## src/rtl/fifo_pkg.sv

```systemverilog
// Shared helpers for the single-clock stream FIFO:
// counter/pointer widths and the wrap-around pointer increment.
package fifo_pkg;

  function automatic int count_width(input int depth);
    return $clog2(depth + 1);
  endfunction

  function automatic int ptr_width(input int depth);
    return (depth > 1) ? $clog2(depth) : 1;
  endfunction

  // Depth need not be a power of two, so wrap explicitly.
  function automatic int unsigned next_ptr(
    input int unsigned ptr,
    input int unsigned depth
  );
    return (ptr >= depth - 1) ? 0 : ptr + 1;
  endfunction

endpackage

```

## src/rtl/fifo_sc_ctrl.sv

```systemverilog
// FIFO control: pointers, occupancy, registered status flags, sticky errors.
// Ports: clk/rst, flush, wr_en/rd_en in; ptrs, accepts, flags, count out.
module fifo_sc_ctrl
  import fifo_pkg::*;
#(
  parameter int P_DEPTH    = 8,
  parameter int P_AF_LEVEL = P_DEPTH - 1,
  parameter int P_AE_LEVEL = 1,
  localparam int CW = count_width(P_DEPTH),
  localparam int PW = ptr_width(P_DEPTH)
) (
  input  logic          clk,
  input  logic          rst,
  input  logic          flush,
  input  logic          wr_en,
  input  logic          rd_en,
  output logic [PW-1:0] wr_ptr,
  output logic [PW-1:0] rd_ptr,
  output logic          wr_acc,
  output logic          rd_acc,
  output logic          full,
  output logic          empty,
  output logic          almost_full,
  output logic          almost_empty,
  output logic [CW-1:0] count,
  output logic          overflow,
  output logic          underflow
);

  logic [CW-1:0] count_nxt;
  logic [PW-1:0] wr_ptr_nxt;
  logic [PW-1:0] rd_ptr_nxt;

  // Flush drops both requests outright.
  assign wr_acc = wr_en & ~full & ~flush;
  assign rd_acc = rd_en & ~empty & ~flush;

  assign wr_ptr_nxt = PW'(next_ptr(32'(wr_ptr), P_DEPTH));
  assign rd_ptr_nxt = PW'(next_ptr(32'(rd_ptr), P_DEPTH));

  always_comb begin
    count_nxt = count;
    if (flush)
      count_nxt = '0;
    else
      count_nxt = count + CW'(wr_acc) - CW'(rd_acc);
  end

  // Flags come from the next count so they stay in step with it.
  always_ff @(posedge clk or posedge rst) begin
    if (rst) begin
      wr_ptr       <= '0;
      rd_ptr       <= '0;
      count        <= '0;
      full         <= 1'b0;
      empty        <= 1'b1;
      almost_full  <= 1'b0;
      almost_empty <= 1'b1;
      overflow     <= 1'b0;
      underflow    <= 1'b0;
    end else begin
      count        <= count_nxt;
      full         <= (count_nxt == CW'(P_DEPTH));
      empty        <= (count_nxt == '0);
      almost_full  <= (count_nxt >= CW'(P_AF_LEVEL));
      almost_empty <= (count_nxt <= CW'(P_AE_LEVEL));
      if (flush) begin
        wr_ptr    <= '0;
        rd_ptr    <= '0;
        overflow  <= 1'b0;
        underflow <= 1'b0;
      end else begin
        if (wr_acc)
          wr_ptr <= wr_ptr_nxt;
        if (rd_acc)
          rd_ptr <= rd_ptr_nxt;
        overflow  <= overflow | (wr_en & full);
        underflow <= underflow | (rd_en & empty);
      end
    end
  end

endmodule

```

## src/rtl/fifo_sc_stream.sv

```systemverilog
// Single-clock register FIFO, standard or first-word-fall-through read.
// Ports: i_clk/i_rst, i_flush, write (i_wr_en, i_data_in),
// read (i_rd_en, o_data_out), status flags, o_count, sticky errors.
module fifo_sc_stream
  import fifo_pkg::*;
#(
  parameter bit P_FALL_THROUGH = 1'b0,
  parameter int P_DATA_WIDTH   = 32,
  parameter int P_DEPTH        = 8,
  parameter int P_AF_LEVEL     = P_DEPTH - 1,
  parameter int P_AE_LEVEL     = 1,
  localparam int CW = count_width(P_DEPTH)
) (
  input  logic                    i_clk,
  input  logic                    i_rst,
  input  logic                    i_flush,
  input  logic                    i_wr_en,
  input  logic [P_DATA_WIDTH-1:0] i_data_in,
  input  logic                    i_rd_en,
  output logic [P_DATA_WIDTH-1:0] o_data_out,
  output logic                    o_full,
  output logic                    o_empty,
  output logic                    o_almost_full,
  output logic                    o_almost_empty,
  output logic [CW-1:0]           o_count,
  output logic                    o_overflow,
  output logic                    o_underflow
);

  localparam int PW = ptr_width(P_DEPTH);

  logic [PW-1:0]           wr_ptr;
  logic [PW-1:0]           rd_ptr;
  logic                    wr_acc;
  logic                    rd_acc;
  logic [P_DATA_WIDTH-1:0] mem [P_DEPTH];

  fifo_sc_ctrl #(
    .P_DEPTH    (P_DEPTH),
    .P_AF_LEVEL (P_AF_LEVEL),
    .P_AE_LEVEL (P_AE_LEVEL)
  ) u_ctrl (
    .clk          (i_clk),
    .rst          (i_rst),
    .flush        (i_flush),
    .wr_en        (i_wr_en),
    .rd_en        (i_rd_en),
    .wr_ptr       (wr_ptr),
    .rd_ptr       (rd_ptr),
    .wr_acc       (wr_acc),
    .rd_acc       (rd_acc),
    .full         (o_full),
    .empty        (o_empty),
    .almost_full  (o_almost_full),
    .almost_empty (o_almost_empty),
    .count        (o_count),
    .overflow     (o_overflow),
    .underflow    (o_underflow)
  );

  // Storage is not reset; contents survive flush.
  always_ff @(posedge i_clk) begin
    if (wr_acc)
      mem[wr_ptr] <= i_data_in;
  end

  if (P_FALL_THROUGH) begin : g_fwft
    // Head word is shown directly; forced to zero while empty so the
    // output is defined out of reset.
    assign o_data_out = o_empty ? '0 : mem[rd_ptr];
  end else begin : g_std
    logic [P_DATA_WIDTH-1:0] dout_q;

    always_ff @(posedge i_clk or posedge i_rst) begin
      if (i_rst)
        dout_q <= '0;
      else if (rd_acc)
        dout_q <= mem[rd_ptr];
    end

    assign o_data_out = dout_q;
  end

endmodule

```

## config.mk

```make
export PLATFORM = asap7
export DESIGN_NAME = fifo_sc_stream
export DESIGN_NICKNAME = d
export VERILOG_FILES = /design/src/rtl/fifo_pkg.sv /design/src/rtl/fifo_sc_ctrl.sv /design/src/rtl/fifo_sc_stream.sv
export SDC_FILE = /design/constraint.sdc
export NUM_CORES = 1
export LEC_CHECK = 0
export BUFFER_PORTS_ARGS = -buffer_cell BUFx2_ASAP7_75t_R
export CAP_MARGIN = 20
export CORE_UTILIZATION = 55
export CORNER = WC
export CTS_CLUSTER_SIZE = 12
export DETAILED_ROUTE_END_ITERATION = 7
export GPL_TIMING_DRIVEN = 1
export HOLD_SLACK_MARGIN = 5.0
export PLACE_DENSITY = 0.74
export SYNTH_ARGS = -nofsm -noshare
export SYNTH_HDL_FRONTEND = slang
export SYNTH_SLANG_ARGS = --single-unit
export TNS_END_PERCENT = 5
```

## constraint.sdc

```tcl
# times in ps, capacitances in fF
create_clock -name i_clk -period 695 [get_ports i_clk]
set_clock_uncertainty 10 [all_clocks]
set_input_delay 34.75 -clock i_clk [delete_from_list [all_inputs] [get_ports i_clk]]
set_output_delay 34.75 -clock i_clk [all_outputs]
set_load 0.5 [all_outputs]
```

# Word level (Yosys, flattened, before mapping)
# Memories as Yosys holds them, arrays and structs flattened. A register that Yosys moved wholly into a read port is not among the register bits.
# Index checks and enable logic that the tools add are counted.
# W data, S select, Z words.
# word_totals
memories,1
ramBits,256
out_inout_bits,42
word_cells,44
in_bits,37
ff_bits,16
# op_classes
reduce_logical,3
n_eq_ne,1
bitwise_logic,11
addsub,4
mux,11
order_cmp,4
# mem_list
memory,depth,width,rd,rd_ports_with_merged_regs,wr,line,rtl
mem,8,32,1,1,1,fifo_sc_stream.sv:36,logic [P_DATA_WIDTH-1:0] mem [P_DEPTH];
# op_table
cell,n
$mux W3,6
$add A3 B1 Y3 const B,2
$and A1 B1 Y1,6
$ge A3 B3 Y1 const B,2
$add A4 B1 Y4,1
$eq A4 B4 Y1 const B,1
$ge A4 B3 Y1 const B,1
$le A4 B1 Y1 const B,1
$logic_not A4 Y1,1
$mux W1,4
$mux W4,1
$reduce_bool A2 Y1,2
$sub A4 B1 Y4,1
$not A1 Y1,3
$or A1 B1 Y1,2

# Longest topological paths before layout
# Gate-level depths: netlist of run 1.
# logic_depth
word_depth,7
depth_mapped,10
depth_no_buf,10

# Hierarchy
# Synthesis of run 1 repeated with hierarchy kept, for this count alone.
# unflattened
hier_cells,1463
hier_area_um2,204.003
# modules_own_cells
module,cells_each,area_each_um2,instances,seq_area_each_um2
fifo_sc_stream,1378,191.610,1,86.780
fifo_sc_ctrl,85,12.393,1,6.065

# Least setup slack after synthesis of run 1
# OpenSTA, ideal clock, no wires.
# synth_timing
kind,register to register
start,reg u_ctrl.full
end,reg u_ctrl.empty
required_time_ps,649.3
setup_slack_ps,154.4
stages_incl_launch_ff,11
path_buffers,0
period_less_slack_ps,540.6
arrival_time_ps,494.9
setup_ps,35.7
path_cell_list,DFFASRHQNx1 AND2x4 XNOR2x2 OR3x1 INVx1 FAx1 XNOR2x2 XNOR2x2 AO21x1 OA21x2 AND3x1
# synth_between
elab_chain_cells,7
# synth_rtl
item,line,rtl
from (decl),fifo_sc_ctrl.sv:21,"output logic full,"
from (signal assigned),fifo_sc_ctrl.sv:63,full <= (count_nxt == CW'(P_DEPTH));
$not A1 Y1,fifo_sc_ctrl.sv:35,assign wr_acc = wr_en & ~full & ~flush;
$and A1 B1 Y1 (2 in a row),fifo_sc_ctrl.sv:35,
$add A4 B1 Y4,fifo_sc_ctrl.sv:46,count_nxt = count + CW'(wr_acc) - CW'(rd_acc);
$sub A4 B1 Y4,fifo_sc_ctrl.sv:46,
$mux W4,fifo_sc_ctrl.sv:43,if (flush)
$logic_not A4 Y1,fifo_sc_ctrl.sv:64,empty <= (count_nxt == '0);
to (signal assigned),fifo_sc_ctrl.sv:64,
to (decl),fifo_sc_ctrl.sv:22,"output logic empty,"
# Every way passes these cells.
# A chain may end at the register's enable or synchronous reset.

# Final worst setup path of run 1
# Ends and elaborated chain as after synthesis.

==> results of run 1 <==
## routing by layer
layer	global-route usage [%]	vias to the layer above	part of all wire [%]
M6	0	0	0
M7	0	-	0
M4	2.18	102	9.1
M3	21.2	698	48
M5	2.06	0	2.4
M2	27.3	7261	41
M1	-	5110	-
## critical path, stage by stage, from the launching register on
cell and delay (ps):
DFFASRHQNx1 114, AND2x4 53, XNOR2x2 48, OR3x1 26, INVx1 17, FAx1 35, XNOR2x2 72, XNOR2x2 49
AO21x1 33, OA21x2 35, AND3x1 36
## per-stage QoR
step / instances / util (%)
finish: 1770 / 63.2
global route: 1770 / 63.2
CTS: 1768 / 63.1
detailed placement: 1558 / 57.5
global placement: 1558 / 57.5
floorplan: 1418 / -
## where the power goes
| part | switching (mW) | internal [mW] |
|---|---|---|
| registers | 0.0896 | 0.635 |
| clock network | 0.140 | 0.178 |
| logic | 0.167 | 0.263 |
| total | 0.396 | 1.08 |
## worst paths after layout
kind / start / to / cells past startpoint
worst max-delay path: u_ctrl.full$_DFF_PP0_ / u_ctrl.empty$_DFF_PP1_ / 10
worst min-delay path: i_data_in[3] / mem[2][3]$_DFFE_PP_ / 5
worst max register to register: u_ctrl.full$_DFF_PP0_ / u_ctrl.empty$_DFF_PP1_ / 10
worst min register to register: o_data_out[15]$_DFFE_PP0P_ / o_data_out[15]$_DFFE_PP0P_ / 1
max in group asynchronous: i_rst / o_data_out[6]$_DFFE_PP0P_ / 8
min in group asynchronous: i_rst / u_ctrl.almost_empty$_DFF_PP1_ / 7
## sequential cells by signal (all words and copies together) (netlist names)
register             cells
u_ctrl.rd_ptr            3
u_ctrl.underflow         1
u_ctrl.almost_full       1
mem                    256
u_ctrl.overflow          1
u_ctrl.almost_empty      1
u_ctrl.count             4
u_ctrl.wr_ptr            3
o_data_out              32
u_ctrl.full              1
u_ctrl.empty             1
## cell families (layout without fill, tap and decap cells)
group	after synthesis	after routing
AOI/OAI and AO/OA	488	488
xor gates and xnor gates	8	8
adders and majority gates	1	1
buffers and inverters	157	373
DFF	304	304
other	1	48
and+or+nand+nor	412	412
## area by class of cell
cell class / instances / area [µm²] / share of cell area, %
flip-flops and latches: 304 / 92.8 / 43.0
repair buffers: 257 / 19.4 / 8.98
tie cells: 48 / 2.10 / 0.971
clock inverters: 2 / 0.146 / 0.0675
clock buffers: 64 / 8.79 / 4.07
well taps: 136 / 3.97 / 1.83
multi-input cells: 909 / 86.6 / 40.1
inverters: 50 / 2.26 / 1.05
## layout by cell type, fill, tap and decap left out, types with 8 or more instances in the layout
master | Yosys | final
AND2x2 | 66 | 66
AO21x1 | 317 | 317
AO221x1 | 31 | 31
AOI22x1 | 24 | 24
BUFx2 | 60 | 252
BUFx3 | 27 | 8
BUFx4f | 0 | 11
BUFx8 | 0 | 34
DFFASRHQNx1 | 48 | 48
DFFHQNx1 | 256 | 256
INVx1 | 48 | 47
NAND2x1 | 38 | 38
NOR2x1 | 232 | 232
OA211x2 | 41 | 41
OA21x2 | 66 | 66
OAI21x1 | 9 | 9
OR2x2 | 17 | 17
OR3x1 | 16 | 16
OR4x1 | 25 | 25
TIEHIx1 | 1 | 48
XNOR2x2 | 8 | 8
## repair_timing
item / in CTS / in global routing
gates resized for setup: 0 / 0
hold buffers: 144 / 2
endpoints found under the hold margin: 294 / 7
==> impl_metrics.yaml, run 1 <==
sta:
  timing_hold_violations_final: 0
  worstMarginPinSlew_ps: 281
  slew_headroom_pct: 12.1
  min_period_over_period_pct: 80.0
  finalWorstSetupSlack_ps: 139
  period_minus_slack_ps: 556
  hold_ws_ps: 12.4
  drv_slew: 0
  grt_setup_unrepaired: "false"
  setup_tns_ps: 0
  setup_viol: 0
  fmax_mhz: 1800
placement:
  hpwlAfterDp_um: 2210
  gp_congestion: 0.543
  preCtsSetupSlack_ps: 136
  port_buffers: 78
  placed_cell_area_um2: 197
run_status:
  status: "finished clean"
power:
  p_leak_nw: 2550
  p_total_mw: 1.48
  power.density_nw_per_um2: 6830
  peakVddDrop_mv: 1.95
drt:
  drc: 0
  first_pass_iters: 4
  drtIter0Drc: 363
  wl_m4_um: 350
  vias: 13200
  wire_per_inst_um: 2.18
  viasPerCell: 7.44
  m2Wirelength_um: 1580
  ant_nets: 0
  wl_um: 3860
  wl_m3_um: 1840
critical_path:
  worstSetupEndpointType: "flop"
  crit_arrival_ps: 661
  crit_path_start_kind: "flop"
  worstPathRequired_ps: 799
  reg2reg_slack_ps: 139
  crit_type: "reg -> reg"
  path_max_fanout: 8
layout:
  finalNetCount: 1646
  area_delta_synth_final_pct: 12.7
  layout-drive-gt1-share_pct: 32.3
  fillers: 1780
  final_cell_area_um2: 216
  antenna_cells: 0
yosys:
  netlist_top_cells_area: "DFFHQNx1 (39%), AO21x1 (14%), NOR2x1 (11%), DFFASRHQNx1 (9.5%), OA21x2 (3.5%)"
  synth_area_um2: 192
  yosysTopAreaCellShare_pct: 38.9
  synth_comb_area_leader: "compound AO/OA/AOI/OAI gates"
  synth_ff_type: "DFFHQNx1"
  avgSynthCellArea_um2: 0.140
  synth.most_common_cell: "AO21x1"
  async_reset_ff_share_pct: 15.8
  yosys.area_share.simple_pct: 19.2
  synth-xor-area-share_pct: 0.669
  yosysTopAreaCell: "DFFHQNx1"
  synthCells: 1371
  synth.distinct_cells: 31
  synth_adder_area_share_pct: 0.106
  synth_compound_area_share_pct: 25.2
  synth_common_cells: "AO21x1 (317), DFFHQNx1 (256), NOR2x1 (232), AND2x2 (66), OA21x2 (66)"
  ys_seq_area_share_pct: 48.4
  yosys_warnings: 1
  ys_seq_elements: 304
global_routing:
  grt_pass1_wl_um: 6090
  grt_overflow_total: 0
  grt_max_degree: 65
  grt_use_total_pct: 10.8
  grt_pass1_vias: 11800
clock_tree:
  clk_latency_ps: 142
  cts.htree.levels: 2
  cts_setup_buffers: 0
  clockBufferDepth: 3
  cts_made_buffers: 38
  cts_tree: "done"
  clkSinkCount: 304
  root_buffer: "BUFx4"
  path_clk_slew_ps: 23
floorplanning:
  die_h_um: 20.7
  dieArea_um2: 427
  die_w_um: 20.7
  io_pins: 79
  initial_utilization_pct: 56.1
  row_count: 68
  coreArea_um2: 342
min_path:
  hp-class: "in -> reg"
job:
  drv_cap: 0
Note: power is estimated with default switching activity, not from simulation.
==> run 2: changes to the inputs <==
==> constraint.sdc (replaced) <==
# times in ps, capacitances in fF
create_clock -name i_clk -period 580 [get_ports i_clk]
set_clock_uncertainty 10 [all_clocks]
set_input_delay 29 -clock i_clk [delete_from_list [all_inputs] [get_ports i_clk]]
set_output_delay 29 -clock i_clk [all_outputs]
set_load 0.5 [all_outputs]
==> impl_metrics.yaml, run 2 (synthesized netlist as in run 1, its figures left out) <==
run_status:
  status: "finished clean"
drt:
  drtIter0Drc: 289
  first_pass_iters: 4
  vias: 13100
  wl_um: 3790
  wire_per_inst_um: 2.12
  drc: 0
  viasPerCell: 7.31
  ant_nets: 0
clock_tree:
  cts.htree.levels: 2
  clk_latency_ps: 138
  cts_made_buffers: 38
  path_clk_slew_ps: 23
  cts_tree: "done"
  clockBufferDepth: 3
  clkSinkCount: 304
  cts_setup_buffers: 0
  root_buffer: "BUFx4"
placement:
  port_buffers: 78
  placed_cell_area_um2: 197
  gp_congestion: 0.547
  dp.cells: 1560
  hpwlAfterDp_um: 2190
global_routing:
  grt_pass1_vias: 12000
  grt_max_degree: 65
  grt_use_total_pct: 10.6
  grt_overflow_total: 0
  grt_pass1_wl_um: 6020
critical_path:
  crit_path_start_kind: "flop"
  cpPeakStageDelay_ps: 97
  worstSetupEndpointType: "flop"
  crit_arrival_ps: 653
  crit_type: "reg -> reg"
  crit_top_cell: "XNOR2x2"
  crit_path_top_delay_cell: "DFFASRHQNx1"
  worstPathRequired_ps: 682
  path_max_fanout: 6
  cp_top_family: "XOR/XNOR gates"
  path_cells: "AND2x2, XNOR2x2, OR3x1, INVx1, FAx1, XNOR2x2, XNOR2x2, AO21x1, OA21x2, AND3x1"
  cp.buffers_inverters: 1
sta:
  drv_slew: 0
  slew_headroom_pct: 23.6
  fmax_mhz: 1810
  setup_viol: 0
  setup_tns_ps: 0
  timing_hold_violations_final: 0
  worstMarginPinSlew_ps: 244
  period_minus_slack_ps: 551
  min_period_over_period_pct: 95.0
  grt_setup_unrepaired: "false"
power:
  power_switching_mw: 0.474
  power_frac_clock_pct: 22.0
  p_comb_share_pct: 29.1
  p_leak_nw: 2570
  internal-power_mw: 1.30
  peakVddDrop_mv: 2.30
  p_seq_share_pct: 48.9
  p_total_mw: 1.78
  swShare_pct: 26.6
  power.density_nw_per_um2: 8170
layout:
  largest_reg_flops: 256
  final_cell_mix: "AO21x1 (317), BUFx2 (280), DFFHQNx1 (256), NOR2x1 (232)"
  antenna_cells: 0
  area_delta_synth_final_pct: 13.5
  instances_no_fill: 1790
  largest_register: "mem"
  final_cell_area_um2: 218
  fin_util_pct: 63.6
  layout-drive-gt1-share_pct: 33.1
  layout_commonest_cell: "AO21x1"
  finalNetCount: 1664
floorplanning:
  row_count: 68
  die_w_um: 20.7
  io_pins: 79
  initial_utilization_pct: 56.1
  dieArea_um2: 427
  coreArea_um2: 342
  die_h_um: 20.7
job:
  drv_cap: 0
min_path:
  hp-class: "in -> reg"
## run 2: cell type report
class	instances	area, µm²
inverter	50	2.26
sequential	304	92.8
tap	136	3.97
multi-input combinational	909	86.6
clock inverter	1	0.0729
tie	48	2.10
timing repair buffer	275	20.6
fill	1783	124
clock buffer	67	9.17
## run 2: final timing paths
path / startpoint / end / slack, ps / cells past startpoint
max reg2reg: u_ctrl.empty$_DFF_PP1_ / u_ctrl.empty$_DFF_PP1_ / 29 / 10
max: u_ctrl.empty$_DFF_PP1_ / u_ctrl.empty$_DFF_PP1_ / 29 / 10
min reg2reg: o_data_out[15]$_DFFE_PP0P_ / o_data_out[15]$_DFFE_PP0P_ / 74 / 1
min in group asynchronous: i_rst / u_ctrl.almost_empty$_DFF_PP1_ / 23 / 7
min: i_data_in[24] / mem[4][24]$_DFFE_PP_ / 10 / 5
max in group asynchronous: i_rst / o_data_out[2]$_DFFE_PP0P_ / 393 / 8
## run 2: worst reg2reg max path: cells and delay by family (launching register included)
| kind | cells | stage delay [ps] |
|---|---|---|
| buf+inv | 1 | 20 |
| simple gates | 3 | 134 |
| fa+ha+maj | 1 | 29 |
| xor+xnor | 3 | 166 |
| compound gates | 2 | 69 |
| flops | 1 | 97 |
## run 2: power groups by stage
stage / registers, mW / logic (mW) / clock network (mW)
after floorplan: 0.869 / 0.421 / 0
after global placement: 0.883 / 0.482 / 0
after detailed placement: 0.884 / 0.486 / 0
after CTS: 0.869 / 0.517 / 0.393
after global routing: 0.879 / 0.547 / 0.409
final: 0.869 / 0.518 / 0.391
## run 2: repair_timing
| item | in CTS | in global routing |
|---|---|---|
| endpoints found under the hold margin | 297 | 39 |
| setup endpoints to repair | 0 | 0 |
| hold buffers | 153 | 9 |
| gates resized for setup | 0 | 0 |
## run 2: per-layer routing
layer / wire length (µm) / GRT usage [%] / vias up
M6: 0 / 0 / 0
M3: 1740 / 20.7 / 700
M2: 1560 / 27.4 / 7136
M5: 85 / 1.94 / 0
M7: 0 / 0 / -
M1: - / - / 5148
M4: 408 / 1.95 / 93
## run 2: metrics by stage
step	hold slack, ps	worst slack [ps]
finish	9.56	28.9
global route	5.52	16.2
CTS	5.10	29.3
detailed placement	73.9	28.7
global placement	73.3	32.5
floorplan	31.7	39.4
